<file path="config.mk">
export PLATFORM = asap7
export DESIGN_NAME = baud_gen_frac
export DESIGN_NICKNAME = d
export VERILOG_FILES = /design/src/rtl/uart_pkg.sv /design/src/rtl/baud_cfg_shadow.sv /design/src/rtl/baud_gen_frac.sv
export SDC_FILE = /design/constraint.sdc
export NUM_CORES = 1
export LEC_CHECK = 0
export CAP_MARGIN = 30
export CORE_ASPECT_RATIO = 2
export CORE_MARGIN = 1.2
export CORE_UTILIZATION = 50
export CORNER = WC
export CTS_BUF_LIST = BUFx16f_ASAP7_75t_R
export CTS_CLUSTER_DIAMETER = 5
export CTS_CLUSTER_SIZE = 40
export DETAILED_ROUTE_END_ITERATION = 16
export DONT_BUFFER_PORTS = 1
export HOLD_SLACK_MARGIN = 15.0
export PLACE_DENSITY = 0.71
export SETUP_SLACK_MARGIN = 10.0
export SYNTH_ARGS = -nofsm -noshare
export SYNTH_HDL_FRONTEND = slang
export SYNTH_SLANG_ARGS = --single-unit
</file>
<file path="constraint.sdc">
# times in ps, capacitances in fF
create_clock -name clk -period 800 [get_ports clk]
set_clock_uncertainty 20 [all_clocks]
set_input_delay 40 -clock clk [delete_from_list [all_inputs] [get_ports clk]]
set_output_delay 40 -clock clk [all_outputs]
set_load 2 [all_outputs]
</file>
<file path="src/rtl/uart_pkg.sv">
// Shared UART constants: oversample ratios, osr_sel encoding and reset divisor defaults.
package uart_pkg;

    localparam int unsigned OSR_16           = 16;
    localparam int unsigned OSR_8            = 8;
    localparam int unsigned OSR_CNT_W        = 4;
    localparam int unsigned DEFAULT_DIV_INT  = 27;
    localparam int unsigned DEFAULT_DIV_FRAC = 2;

    typedef enum logic {
        Osr16 = 1'b0,
        Osr8  = 1'b1
    } osr_sel_e;

    function automatic logic [OSR_CNT_W-1:0] osr_last(input osr_sel_e sel);
        return (sel == Osr8) ? OSR_CNT_W'(OSR_8 - 1) : OSR_CNT_W'(OSR_16 - 1);
    endfunction

    function automatic logic [OSR_CNT_W-1:0] osr_mid(input osr_sel_e sel);
        return (sel == Osr8) ? OSR_CNT_W'(OSR_8 / 2 - 1) : OSR_CNT_W'(OSR_16 / 2 - 1);
    endfunction

endpackage

</file>
<file path="src/rtl/baud_cfg_shadow.sv">
// Pending/active divisor shadow registers; pending config moves to active on apply.
module baud_cfg_shadow
    import uart_pkg::*;
#(
    parameter int unsigned DIV_W        = 16,
    parameter int unsigned FRAC_W       = 4,
    parameter int unsigned DEF_DIV_INT  = DEFAULT_DIV_INT,
    parameter int unsigned DEF_DIV_FRAC = DEFAULT_DIV_FRAC
) (
    input  logic              clk,
    input  logic              reset,
    input  logic              load,
    input  logic              apply,
    input  logic [DIV_W-1:0]  div_int,
    input  logic [FRAC_W-1:0] div_frac,
    input  osr_sel_e          osr_sel,
    output logic [DIV_W-1:0]  act_div_int,
    output logic [FRAC_W-1:0] act_div_frac,
    output osr_sel_e          act_osr_sel,
    output logic              osr_change,
    output logic              cfg_pending,
    output logic              cfg_err
);

    logic [DIV_W-1:0]  pend_int_q, pend_int_d, act_int_q, act_int_d;
    logic [FRAC_W-1:0] pend_frac_q, pend_frac_d, act_frac_q, act_frac_d;
    osr_sel_e          pend_osr_q, pend_osr_d, act_osr_q, act_osr_d;
    logic              pending_q, pending_d;

    // Apply uses the pending value held before this edge; a same-edge load waits for the next one.
    always_comb begin
        pend_int_d  = pend_int_q;
        pend_frac_d = pend_frac_q;
        pend_osr_d  = pend_osr_q;
        act_int_d   = act_int_q;
        act_frac_d  = act_frac_q;
        act_osr_d   = act_osr_q;
        pending_d   = pending_q;
        if (apply && pending_q) begin
            act_int_d  = pend_int_q;
            act_frac_d = pend_frac_q;
            act_osr_d  = pend_osr_q;
            pending_d  = 1'b0;
        end
        if (load) begin
            pend_int_d  = div_int;
            pend_frac_d = div_frac;
            pend_osr_d  = osr_sel;
            pending_d   = 1'b1;
        end
    end

    always_ff @(posedge clk) begin
        if (reset) begin
            pend_int_q  <= '0;
            pend_frac_q <= '0;
            pend_osr_q  <= Osr16;
            act_int_q   <= DIV_W'(DEF_DIV_INT);
            act_frac_q  <= FRAC_W'(DEF_DIV_FRAC);
            act_osr_q   <= Osr16;
            pending_q   <= 1'b0;
        end else begin
            pend_int_q  <= pend_int_d;
            pend_frac_q <= pend_frac_d;
            pend_osr_q  <= pend_osr_d;
            act_int_q   <= act_int_d;
            act_frac_q  <= act_frac_d;
            act_osr_q   <= act_osr_d;
            pending_q   <= pending_d;
        end
    end

    assign act_div_int  = act_int_q;
    assign act_div_frac = act_frac_q;
    assign act_osr_sel  = act_osr_q;
    assign osr_change   = apply && pending_q && (pend_osr_q != act_osr_q);
    assign cfg_pending  = pending_q;
    assign cfg_err      = (act_int_q == '0);

endmodule

</file>
<file path="src/rtl/baud_gen_frac.sv">
// Fractional baud generator: sample, mid-bit and bit ticks from an integer+fraction divisor.
module baud_gen_frac
    import uart_pkg::*;
#(
    parameter int unsigned DIV_W        = 16,
    parameter int unsigned FRAC_W       = 4,
    parameter int unsigned DEF_DIV_INT  = DEFAULT_DIV_INT,
    parameter int unsigned DEF_DIV_FRAC = DEFAULT_DIV_FRAC
) (
    input  logic              clk,
    input  logic              reset,
    input  logic              enable,
    input  logic              load,
    input  logic [DIV_W-1:0]  div_int,
    input  logic [FRAC_W-1:0] div_frac,
    input  logic              osr_sel,
    input  logic              sync_clear,
    output logic              sample_tick,
    output logic              bit_tick,
    output logic              mid_tick,
    output logic              cfg_pending,
    output logic              cfg_err
);

    logic [DIV_W-1:0]     act_div_int;
    logic [FRAC_W-1:0]    act_div_frac;
    osr_sel_e             act_osr_sel;
    logic                 osr_change, apply, boundary, stalled;
    logic [DIV_W-1:0]     cnt_q, cnt_d;
    logic [FRAC_W-1:0]    acc_q, acc_d;
    logic [OSR_CNT_W-1:0] osr_cnt_q, osr_cnt_d;
    logic                 sample_d, bit_d, mid_d;
    logic [FRAC_W:0]      acc_sum;
    logic [DIV_W:0]       period;

    baud_cfg_shadow #(
        .DIV_W        (DIV_W),
        .FRAC_W       (FRAC_W),
        .DEF_DIV_INT  (DEF_DIV_INT),
        .DEF_DIV_FRAC (DEF_DIV_FRAC)
    ) u_cfg (
        .clk          (clk),
        .reset        (reset),
        .load         (load),
        .apply        (apply),
        .div_int      (div_int),
        .div_frac     (div_frac),
        .osr_sel      (osr_sel_e'(osr_sel)),
        .act_div_int  (act_div_int),
        .act_div_frac (act_div_frac),
        .act_osr_sel  (act_osr_sel),
        .osr_change   (osr_change),
        .cfg_pending  (cfg_pending),
        .cfg_err      (cfg_err)
    );

    // Phase accumulator carry stretches this interval by one clock.
    assign acc_sum  = {1'b0, acc_q} + {1'b0, act_div_frac};
    assign period   = {1'b0, act_div_int} + {{DIV_W{1'b0}}, acc_sum[FRAC_W]};
    assign stalled  = cfg_err;
    assign boundary = enable && !sync_clear && !stalled
                      && ({1'b0, cnt_q} == period - {{DIV_W{1'b0}}, 1'b1});
    // A stalled generator never reaches a boundary, so every enabled edge may apply.
    assign apply    = !enable || sync_clear || stalled || boundary;

    always_comb begin
        cnt_d     = cnt_q;
        acc_d     = acc_q;
        osr_cnt_d = osr_cnt_q;
        sample_d  = 1'b0;
        bit_d     = 1'b0;
        mid_d     = 1'b0;
        if (!enable || sync_clear) begin
            cnt_d     = '0;
            acc_d     = '0;
            osr_cnt_d = '0;
        end else if (stalled) begin
            cnt_d = '0;
            if (osr_change) osr_cnt_d = '0;
        end else if (boundary) begin
            cnt_d     = '0;
            acc_d     = acc_sum[FRAC_W-1:0];
            sample_d  = 1'b1;
            bit_d     = (osr_cnt_q == osr_last(act_osr_sel));
            mid_d     = (osr_cnt_q == osr_mid(act_osr_sel));
            osr_cnt_d = (osr_change || bit_d) ? '0 : osr_cnt_q + OSR_CNT_W'(1);
        end else begin
            cnt_d = cnt_q + DIV_W'(1);
        end
    end

    always_ff @(posedge clk) begin
        if (reset) begin
            cnt_q       <= '0;
            acc_q       <= '0;
            osr_cnt_q   <= '0;
            sample_tick <= 1'b0;
            bit_tick    <= 1'b0;
            mid_tick    <= 1'b0;
        end else begin
            cnt_q       <= cnt_d;
            acc_q       <= acc_d;
            osr_cnt_q   <= osr_cnt_d;
            sample_tick <= sample_d;
            bit_tick    <= bit_d;
            mid_tick    <= mid_d;
        end
    end

endmodule
</file>
# [Word-level counts from Yosys, hierarchy flattened]
# Index checks and enable logic that the tools add are counted.
[word_totals] memories=0 romBits=0 ff_bits=70 input_bits=26 latchBits=0 output_inout_bits=5 mem_bits_rw=0
[op_classes] n_eq_ne=5 reduce_logical=21 mux=9 shifts=0 addsub=5 div_mod_pow=0 bitwise_logic=2 n_lt_le_gt_ge=0 multipliers=0
[op_table] operator="$mux W4" count=5
[op_table] operator="$add A16 B1 Y17" count=1
[op_table] operator="$eq A16 B17 Y1" count=1
[op_table] operator="$sub A17 B1 Y17 const B" count=1
[op_table] operator="$add A16 B1 Y16 const B" count=1
[op_table] operator="$logic_not A16 Y1" count=1
[op_table] operator="$reduce_or A4 Y1" count=2
[op_table] operator="$add A4 B4 Y5" count=1
[op_table] operator="$logic_and A1 B1 Y1" count=5
[op_table] operator="$add A4 B1 Y4 const B" count=1
[op_table] operator="$eq A4 B3 Y1" count=1
[op_table] operator="$eq A4 B4 Y1" count=1
[op_table] operator="$logic_or A1 B1 Y1" count=4
[op_table] operator="$reduce_and A2 Y1" count=2
[op_table] operator="$reduce_bool A2 Y1" count=2
[op_table] operator="$logic_not A1 Y1" count=3
[op_table] operator="$mux W1" count=3
[op_table] operator="$mux W3" count=1
[op_table] operator="$reduce_or A3 Y1" count=1
[op_table] operator="$ne A2 B2 Y1 const B" count=1
[op_table] operator="$not A1 Y1" count=2
[op_table] operator="$reduce_or A2 Y1" count=1
[op_table] operator="$ne A1 B1 Y1" count=1

# [Depth between registers and ports, before layout]
# Gate-level depths: netlist of the first run.
[depth] word_depth=12 ltp_mapped=15 depth_no_buf=11

# [By module]
# A second synthesis of the first run with hierarchy kept.
[unflattened] hier_cells=471 hier_area_um2=59.793
[by_module_without_submodules] mod="baud_gen_frac" instances=1 cells_each=233 area_each_um2=30.020
[by_module_without_submodules] mod="baud_cfg_shadow" instances=1 cells_each=238 area_each_um2=29.772

# [Worst setup path after synthesis of the first run]
# Ideal clock, no wire load.
[synth_path] path_kind="register to register" start="reg u_cfg.act_frac_q[0] (netlist: u_cfg.act_div_frac[0])" end="reg u_cfg.act_int_q[11] (netlist: u_cfg.act_div_int[11])" path_stages_with_launch=16 setup_ps=27.6 slack_ps=78.4 arrival_ps=674.1 path_cell_list="DFFHQNx1 -> NOR2x1 -> FAx1 -> MAJx2 -> OA211x2 -> BUFx6f -> AND3x1 -> XNOR2x2 -> AND5x1 -> AND4x1 -> BUFx6f -> OAI21x1 -> BUFx6f -> NAND2x1 -> OA211x2 -> BUFx2"
[synth_between] elab_chain_cells=7
[synth_lines] item="from (decl)" line="baud_cfg_shadow.sv:26" source="logic [FRAC_W-1:0] pend_frac_q, pend_frac_d, act_frac_q, act_frac_d;"
[synth_lines] item="from (signal assigned)" line="baud_cfg_shadow.sv:59" source="act_frac_q <= FRAC_W'(DEF_DIV_FRAC);"
[synth_lines] item="from (signal assigned)" line="baud_cfg_shadow.sv:67" source="act_frac_q <= act_frac_d;"
[synth_lines] item="$add A4 B4 Y5" line="baud_gen_frac.sv:58" source="assign acc_sum = {1'b0, acc_q} + {1'b0, act_div_frac};"
[synth_lines] item="$add A16 B1 Y17" line="baud_gen_frac.sv:59" source="assign period = {1'b0, act_div_int} + {{DIV_W{1'b0}}, acc_sum[FRAC_W]};"
[synth_lines] item="$sub A17 B1 Y17" line="baud_gen_frac.sv:62" source="&& ({1'b0, cnt_q} == period - {{DIV_W{1'b0}}, 1'b1});"
[synth_lines] item="$eq A16 B17 Y1" line="baud_gen_frac.sv:62"
[synth_lines] item="$logic_and A1 B1 Y1" line="baud_gen_frac.sv:62"
[synth_lines] item="$logic_or A1 B1 Y1" line="baud_gen_frac.sv:64" source="assign apply = !enable || sync_clear || stalled || boundary;"
[synth_lines] item="$logic_and A1 B1 Y1" line="baud_cfg_shadow.sv:39" source="if (apply && pending_q) begin"
[synth_lines] item="to (signal assigned)" line="baud_cfg_shadow.sv:58" source="act_int_q <= DIV_W'(DEF_DIV_INT);"
[synth_lines] item="to (signal assigned)" line="baud_cfg_shadow.sv:66" source="act_int_q <= act_int_d;"
[synth_lines] item="to (decl)" line="baud_cfg_shadow.sv:25" source="logic [DIV_W-1:0] pend_int_q, pend_int_d, act_int_q, act_int_d;"
# Every way passes these cells.
# A chain may end at the register's enable or synchronous reset.

# [Final worst setup path of the first run]
[layout_path] start="reg u_cfg.act_frac_q[0] (netlist: u_cfg.act_div_frac[0])" end="reg u_cfg.act_int_q[12] (netlist: u_cfg.act_div_int[12])"
# Same word-level chain as after synthesis.

==> run summary, run 1 <==
Max_cap viols -> 0
CP startpoint kind -> register
Die Span X -> 9.86 um
Vias in the first global route -> 3394
CTS H-Tree Depth -> 3
Setup slack after layout -> 49.0 ps
Least-Margin Pin Slew -> 175 ps
Mapped Nets -> 454
Crit Path Max Fanout -> 25
Antenna Cells -> 0
DR WL/cell -> 1.70 um
Share of cells above drive strength 1 -> 40.1%
First drt pass iteration count -> 4
Gp weighted congestion -> 0.531
Post-DP HPWL -> 678 um
Initial Util -> 51.6%
Max Fclk -> 1330 MHz
Worst Hold End -> u_cfg.cfg_pending
Outcome -> finished clean
Crit path max-delay family -> simple AND/OR/NAND/NOR gates
CP dominant cell by count -> OA211x2
Critical path's largest stage delay -> 97 ps
Max_slew headroom -> 45.2%
CTS tree -> done
Reg-to-reg slack, setup -> 49 ps
Antenna-violating nets left -> 0
# fillers -> 512
CP bufs+invs -> 1
Most common cell after layout, fill and taps aside -> DFFHQNx1
Setup tns final -> 0 ps
Worst hold stages -> 3
Worst skew pair latency -> 66 ps
Seq cells post-synth -> 70
Setup WS pre-CTS -> 53.1 ps
Period utilization -> 93.9%
Unrepaired setup endpoints after global routing -> false
Required @ worst endpoint -> 824 ps
Finish-stage setup viols -> 0
Worst r2r dst -> u_cfg.act_div_int[12]
Core area -> 108 sq um
GRT Overall Usage -> 6.96%
Synth area leaders -> DFFHQNx1, NAND2x1, OA211x2
Worst r2r path cells -> 12
Maximum root-to-sink buffer count -> 2
Clock root buffer -> BUFx16f
Final hold vios -> 0
Worst Min Path Start -> load
DRT iter0 DRCs -> 61
First-pass GRT wire length -> 1530 um
Final hold slack -> 23.4 ps
Die area -> 171 sq um
Die Y-Extent -> 17.3 um
Shortest period the worst path allows -> 751 ps
Drt total wl -> 929 um
PortBufs -> 0
Leak pwr -> 745 nW
Clk pin slew, worst setup/hold paths -> 17 ps
Area Overhead vs Synth -> 12.0%
Worst vdd ir -> 0.00143 V
TritonCTS Buffers -> 9
Via Count -> 3386
Critical path class -> register to register
Hold WC Path Type -> primary input to register
Slowest cell on crit path -> DFFHQNx1
CP endpoint kind -> register
Grt ovf -> 0
Final core utilization -> 57.8%
Crit-path cells -> NOR2x1 > FAx1 > MAJx2 > OA211x2 > AND3x1 > XNOR2x2 > AND5x1 > AND4x1 > OAI21x1 > BUFx3 > NAND2x1 > OA211x2
Syn Inst Count -> 426
FP Rows -> 54
Cell taking the most area after synthesis -> DFFHQNx1
Fin nets -> 462
Register area share after synthesis -> 36.7%
Design Power -> 0.226 mW
Reg2reg start -> u_cfg.act_div_frac[0]
Largest net degree at the start of global routing -> 38
Total number of yosys warnings -> 1
Syn Area/Cell -> 0.131 sq um
Unique masters post-synth -> 35
Routed vias/inst -> 6.19
I/O pin cnt -> 31
Max Slew Vio Count -> 0
Remaining DRCs -> 0
Total power density per cell area -> 3630 nW/um^2
WP data arrival -> 775 ps
Yosys top cell area share -> 36.7%
Mapped cell area -> 55.6 sq um
Clk sinks -> 70
Most frequent cells in the layout -> DFFHQNx1, NAND2x1, BUFx2
==> layout make-up <==
cell class,instances,area [sq um],share of cell area (%)
sequential,70,20.4,32.8
timing repair buffer,54,3.95,6.34
inverter,34,1.52,2.43
clock inverter,6,1.02,1.64
tap,108,3.15,5.05
multi-input combinational,265,29.1,46.6
clock buffer,10,3.21,5.15
==> report_power, final <==
group | internal, mW | switching (mW)
Clock | 0.0706 | 0.0402
Combinational | 0.0136 | 0.0103
Sequential | 0.0865 | 0.00409
Total | 0.171 | 0.0546
==> synth_stat cells <==
cell / n
AO21x2: 1
OR3x1: 14
OR2x2: 11
BUFx2: 42
NAND2x1: 60
OR5x1: 1
OA211x2: 41
INVx1: 33
BUFx6f: 5
NAND3x1: 4
XNOR2x1: 1
AND5x1: 9
AOI211x1: 1
AOI21x1: 4
AND4x1: 9
OR4x1: 1
FAx1: 2
DFFHQNx1: 70
NOR3x1: 1
OA21x2: 4
AO22x1: 2
NOR2x1: 7
BUFx3: 10
AND2x2: 8
NOR2x2: 1
AND5x2: 1
OAI21x1: 8
XOR2x2: 16
XNOR2x2: 18
AO211x2: 1
AO21x1: 10
AND4x2: 1
AND3x1: 27
INVx2: 1
MAJx2: 1
==> metal layers <==
| layer | GRT usage, % | routed length [um] | vias to the layer above |
|---|---|---|---|
| M7 | 0 | 0 | - |
| M6 | 0 | 0 | 0 |
| M5 | 2.74 | 36 | 0 |
| M4 | 2.23 | 49 | 27 |
| M3 | 16.2 | 540 | 96 |
| M2 | 12.2 | 303 | 1843 |
| M1 | - | - | 1420 |
==> registers in the layout (all words and copies together) (netlist names) <==
register / flops
u_cfg.pend_frac_q: 4
cnt_q: 16
u_cfg.cfg_pending: 1
mid_tick: 1
u_cfg.act_div_int: 16
u_cfg.act_osr_sel: 1
u_cfg.pend_int_q: 16
u_cfg.act_div_frac: 4
sample_tick: 1
osr_cnt_q: 4
acc_q: 4
bit_tick: 1
u_cfg.pend_osr_q: 1
==> metrics by stage <==
stage	std cells	area, sq um
2_1_floorplan	426	55.6
3_3_place_gp	482	54.5
3_5_place_dp	482	54.5
4_1_cts	547	62.3
5_1_grt	547	62.3
6_report	547	62.3
==> cell families after synthesis <==
group,Yosys count,share of synthesized area (%)
AO/OA/AOI/OAI,72,14.8
XOR/XNOR,35,10.1
adder cells (fa/ha/maj),3,0.970
buffers and inverters,91,11.1
flip-flops,70,36.7
AND/OR/NAND/NOR,155,26.3
==> timing repair <==
item | 4_1_cts | 5_1_grt
hold buffers | 49 | 0
endpoints found under the hold margin | 50 | 0
setup buffers | 0 | 0
resized for setup | 0 | 0
==> worst max path at each step <==
stage	from	to	cells past startpoint
detailed placement	u_cfg.act_div_frac[0]	u_cfg.act_div_int[12]	12
floorplan	u_cfg.act_div_frac[0]	u_cfg.act_div_int[11]	15
finish	u_cfg.act_div_frac[0]	u_cfg.act_div_int[12]	12
global placement	u_cfg.act_div_frac[0]	u_cfg.act_div_int[11]	12
global route	u_cfg.act_div_frac[0]	u_cfg.act_div_int[12]	12
CTS	u_cfg.act_div_frac[0]	u_cfg.act_div_int[12]	12
==> worst min-delay path, stage by stage <==
cell,delay [ps]
BUFx2,27
AO22x1,33
BUFx2,28
(Power assumes the default switching activity.)
==> inputs of run 2 (changes only) <==
CORE_MARGIN = 1   (was 1.2)
clock period = 882 ps   (was 800 ps; I/O delays follow)
==> run summary, run 2 (same netlist as run 1, synthesis figures left out) <==
Fin nets -> 457 (-1.1%)
Routed vias/inst -> 6.26 (+1.1%)
Die Span X -> 9.46 um (-4.1%)
Leak pwr -> 729 nW (-2.2%)
Slowest cell on crit path -> DFFHQNx1
Critical path's largest stage delay -> 96 ps (about the same)
Setup tns final -> 0 ps (unchanged)
Clk pin slew, worst setup/hold paths -> 15 ps (about the same)
Worst vdd ir -> 0.00120 V (-16%)
Remaining DRCs -> 0 (unchanged)
Reg-to-reg slack, setup -> 99 ps (+50 ps)
Antenna Cells -> 0 (unchanged)
Gp weighted congestion -> 0.522 (-1.6%)
CTS H-Tree Depth -> 3 (unchanged)
Share of cells above drive strength 1 -> 39.3% (-0.83 points)
Most common cell after layout, fill and taps aside -> DFFHQNx1
Final hold slack -> 18.0 ps (-5.36 ps)
CP bufs+invs -> 1 (unchanged)
Unrepaired setup endpoints after global routing -> false
Clock root buffer -> BUFx16f
Max Fclk -> 1280 MHz (-4.1%)
TritonCTS Buffers -> 9 (unchanged)
CTS tree -> done
GRT Overall Usage -> 7.44% (+0.48 points)
Crit-path cells -> NOR2x1 > FAx1 > MAJx2 > OA211x2 > AND4x1 > XNOR2x2 > AND4x1 > AND4x1 > OAI21x1 > BUFx3 > OA211x2 > AO21x2
Post-DP HPWL -> 665 um (-2.0%)
Crit Path Max Fanout -> 30 (+20%)
Worst Hold End -> u_cfg.act_div_int[0]
Final core utilization -> 56.6% (-1.1 points)
Worst skew pair latency -> 66 ps (about the same)
# fillers -> 542 (+5.9%)
Worst r2r path cells -> 12 (unchanged)
Post_cts resized -> 0 (unchanged)
Shortest period the worst path allows -> 783 ps (+32.1 ps)
Crit path max-delay family -> simple AND/OR/NAND/NOR gates
Via Count -> 3385 (-0.030%)
Largest net degree at the start of global routing -> 40 (+5.3%)
Outcome -> finished clean
DRT iter0 DRCs -> 87 (+43%)
Antenna-violating nets left -> 0 (unchanged)
Max Slew Vio Count -> 0 (unchanged)
First drt pass iteration count -> 4 (unchanged)
M4 WL post-DR -> 56 um (+14%)
Max_cap viols -> 0 (unchanged)
I/O pin cnt -> 31 (unchanged)
Max_slew headroom -> 32.2% (-13 points)
Worst r2r dst -> osr_cnt_q[2]
Period utilization -> 88.8% (-5.1 points)
Die Y-Extent -> 16.9 um (-2.3%)
Total power density per cell area -> 3180 nW/um^2 (-12%)
Least-Margin Pin Slew -> 217 ps (+41.6 ps)
Required @ worst endpoint -> 919 ps (+95 ps)
PortBufs -> 0 (unchanged)
WP data arrival -> 820 ps (+45 ps)
FP Rows -> 54 (unchanged)
Die area -> 160 sq um (-6.3%)
Core area -> 108 sq um (unchanged)
Vias in the first global route -> 3311 (-2.4%)
Clk sinks -> 70 (unchanged)
Worst hold stages -> 2 (-1)
Reg2reg start -> u_cfg.act_div_frac[0]
Finish-stage setup viols -> 0 (unchanged)
Most frequent cells in the layout -> DFFHQNx1, NAND2x1, BUFx2
CP startpoint kind -> register
Grt ovf -> 0 (unchanged)
Drt total wl -> 923 um (-0.65%)
Final hold vios -> 0 (unchanged)
Critical path class -> register to register
First-pass GRT wire length -> 1490 um (-2.8%)
Hold WC Path Type -> primary input to register
M3 WL -> 528 um (-2.2%)
CP endpoint kind -> register
WL M2 -> 305 um (+0.66%)
Worst Min Path Start -> reset
CP dominant cell by count -> AND4x1
DR WL/cell -> 1.71 um (+0.46%)
Initial Util -> 51.6% (unchanged)
Area Overhead vs Synth -> 9.78%
Maximum root-to-sink buffer count -> 2 (unchanged)
## run 2: worst register-to-register path: cells and delay by family (launching register included)
kind / cells / stage delay [ps]
xor+xnor: 1 / 37
flops: 1 / 96
simple gates: 4 / 237
compound gates: 4 / 207
fa+ha+maj: 2 / 113
buf+inv: 1 / 66
## run 2: metrics by stage
step	std cells	setup slack, ps	power [mW]	cell area, sq um
after floorplan	426	160	0.104	55.6
after global placement	480	111	0.102	54.4
after detailed placement	480	103	0.103	54.4
after CTS	541	96.4	0.195	61.1
after global routing	541	74.0	0.199	61.1
final	541	98.9	0.194	61.1
## run 2: timing repair
action	in CTS	in global routing
endpoints found under the hold margin	47	0
setup buffers	0	0
hold buffers	46	0
## run 2: area by class of cell
type | instances | area [sq um] | share of cell area, %
clock inverter | 6 | 0.467 | 0.764
tap | 108 | 3.15 | 5.16
timing repair buffer | 49 | 3.59 | 5.87
multi-input combinational | 265 | 29.1 | 47.6
clock buffer | 9 | 2.89 | 4.73
sequential | 70 | 20.4 | 33.4
inverter | 34 | 1.52 | 2.48
## run 2: worst max-delay path by stage
stage                               start                     to  depth (start not counted)
floorplan           u_cfg.act_div_frac[0]  u_cfg.act_div_int[11]                         15
detailed placement  u_cfg.act_div_frac[0]           osr_cnt_q[2]                         12
CTS                 u_cfg.act_div_frac[0]           osr_cnt_q[2]                         12
global placement    u_cfg.act_div_frac[0]           osr_cnt_q[2]                         12
global route        u_cfg.act_div_frac[0]           osr_cnt_q[2]                         12
finish              u_cfg.act_div_frac[0]           osr_cnt_q[2]                         12
## run 2: layer usage
metal | track usage (%) | up-vias | share of wire [%]
M1 | - | 1409 | -
M2 | 12.7 | 1829 | 33
M7 | 0 | - | 0
M6 | 0 | 0 | 0
M5 | 2.80 | 0 | 3.5
M3 | 17.6 | 114 | 57
M4 | 2.56 | 33 | 6.1
## run 2: report_power, final
group / internal [mW] / leakage, nW / switching, mW / total (mW)
registers: 0.0786 / 191 / 0.00380 / 0.0826
clock network: 0.0569 / 70.7 / 0.0331 / 0.0901
logic: 0.0122 / 467 / 0.00918 / 0.0218
total: 0.148 / 729 / 0.0461 / 0.194
==> inputs of run 3 (changes only) <==
CORE_ASPECT_RATIO = 1.2   (was 2)
CORE_MARGIN = not set   (was 1)
clock period = 822 ps   (was 882 ps; I/O delays follow)
==> run summary, run 3 (same netlist as run 1, synthesis figures left out) <==
PortBufs -> 0 (unchanged)
Design area -> 61.0 sq um (about the same)
Slowest cell on crit path -> DFFHQNx1
GRT Overall Usage -> 6.98% (-0.46 points)
Max Fclk -> 1290 MHz (+1.2%)
CTS H-Tree Depth -> 3 (unchanged)
Remaining DRCs -> 0 (unchanged)
First-pass GRT wire length -> 1400 um (-5.7%)
Antenna-violating nets left -> 0 (unchanged)
Die Y-Extent -> 13.6 um (-20%)
Crit Path Max Fanout -> 16 (-47%)
CP endpoint kind -> register
Largest net degree at the start of global routing -> 43 (+7.5%)
Grt ovf -> 0 (unchanged)
Routed vias/inst -> 6.58 (+5.1%)
Design Power -> 0.218 mW (+12%)
CTS tree -> done
Initial Util -> 51.3% (-0.25 points)
Most frequent cells in the layout -> DFFHQNx1, NAND2x1, BUFx2
Period utilization -> 94.2% (+5.4 points)
Post-DP HPWL -> 618 um (-7.1%)
Outcome -> finished clean
GRT M3 Usage -> 14.7% (-3.0 points)
M4 WL post-DR -> 58 um (+3.6%)
Core area -> 108 sq um (+0.49%)
DR WL/cell -> 1.66 um (-2.8%)
Worst skew pair latency -> 65 ps (about the same)
Critical path's largest stage delay -> 96 ps (about the same)
Via Count -> 3420 (+1.0%)
Area Overhead vs Synth -> 9.72% (about the same)
Drt total wl -> 862 um (-6.6%)
First drt pass iteration count -> 4 (unchanged)
Clk sinks -> 70 (unchanged)
Die area -> 158 sq um (-1.5%)
M2 GRT Util -> 14.1% (+1.4 points)
FP Rows -> 42 (-22%)
Leak pwr -> 744 nW (+2.1%)
Max_cap viols -> 0 (unchanged)
Setup tns final -> 0 ps (unchanged)
Launch point of the critical path -> u_cfg.act_div_frac[0]
Clk pin slew, worst setup/hold paths -> 15 ps (about the same)
Total power density per cell area -> 3570 nW/um^2 (+12%)
Crit-path cells -> NOR2x1 > FAx1 > MAJx2 > OA211x2 > AND4x1 > XNOR2x2 > AND4x1 > AND4x1 > BUFx2 > OR2x2 > NOR2x2 > AO22x1 > BUFx2
Post_cts resized -> 0 (unchanged)
WP data arrival -> 811 ps (-10 ps)
CP dominant cell by count -> AND4x1
CP startpoint kind -> register
Post-DP Area -> 53.7 sq um (-1.2%)
Worst Min Path Start -> load
Reg2reg start -> u_cfg.act_div_frac[0]
Maximum root-to-sink buffer count -> 2 (unchanged)
Final hold vios -> 0 (unchanged)
Most common cell after layout, fill and taps aside -> DFFHQNx1
Hold WC Path Type -> primary input to register
Global route hottest layer -> M3
Max Slew Vio Count -> 0 (unchanged)
WL M2 -> 337 um (+10%)
Final hold slack -> 25.5 ps (+7.54 ps)
M3 WL -> 440 um (-17%)
Worst vdd ir -> 0.00144 V (+20%)
Fin nets -> 460 (+0.66%)
Finish-stage setup viols -> 0 (unchanged)
Vias in the first global route -> 3152 (-4.8%)
Least-Margin Pin Slew -> 251 ps (+33.9 ps)
Gp weighted congestion -> 0.528 (+1.1%)
DRT iter0 DRCs -> 81 (-6.9%)
Required @ worst endpoint -> 859 ps (-60 ps)
TritonCTS Buffers -> 9 (unchanged)
Shortest period the worst path allows -> 774 ps (-9.18 ps)
Grt M4 use -> 2.40% (-0.17 points)
I/O pin cnt -> 31 (unchanged)
Antenna Cells -> 0 (unchanged)
Share of cells above drive strength 1 -> 39.4% (+0.19 points)
Die Span X -> 11.6 um (+23%)
Clock root buffer -> BUFx16f
Max_slew headroom -> 21.6% (-11 points)
Critical path class -> register to register
Setup bufs post-CTS -> 0 (unchanged)
# fillers -> 496 (-8.5%)
Unrepaired setup endpoints after global routing -> false
## run 3: final timing paths
| kind | to | slack, ps | cells after the start |
|---|---|---|---|
| max | u_cfg.cfg_pending | 48 | 13 |
| min reg2reg | u_cfg.act_osr_sel | 76 | 1 |
| max reg2reg | u_cfg.cfg_pending | 48 | 13 |
| min | u_cfg.cfg_pending | 26 | 3 |
## run 3: worst max-delay path, delay by kind of cell, from the launching register on
family                     cells  cell delay [ps]
AOI/OAI and AO/OA              2              130
xor gates and xnor gates       1               36
adders and majority gates      2              111
buffers and inverters          2               80
DFF                            1               96
and+or+nand+nor                6              291
## run 3: power breakdown
group | switching, mW | total [mW] | internal, mW
combinational | 0.00960 | 0.0233 | 0.0132
sequential | 0.00395 | 0.0885 | 0.0844
clock | 0.0336 | 0.106 | 0.0723
total | 0.0472 | 0.218 | 0.170
## run 3: layout make-up
class	instances	area [sq um]	share of cell area (%)
Multi-Input combinational cell	265	29.1	47.6
Sequential cell	70	20.4	33.4
Clock buffer	11	3.53	5.78
Timing Repair Buffer	52	3.86	6.33
Clock inverter	4	0.219	0.358
Tap cell	84	2.45	4.01
Inverter	34	1.52	2.48
## run 3: stage by stage
stage | instances | setup WS (ps) | utilization [%]
finish | 520 | 48.0 | 56.3
CTS | 520 | 53.0 | 56.3
floorplan | 426 | 100 | -
global route | 520 | 24.5 | 56.3
detailed placement | 456 | 83.9 | 49.6
global placement | 456 | 91.4 | 49.6
## run 3: timing repair
action	4_1_cts	5_1_grt
hold buffers	49	0
endpoints found under the hold margin	49	0
setup endpoints to repair	0	0
## run 3: per-layer routing
layer / vias up / share of wire, %
M6: 0 / 0
M1: 1415 / -
M5: 0 / 3.0
M4: 32 / 6.7
M3: 145 / 51
M2: 1828 / 39
M7: - / 0
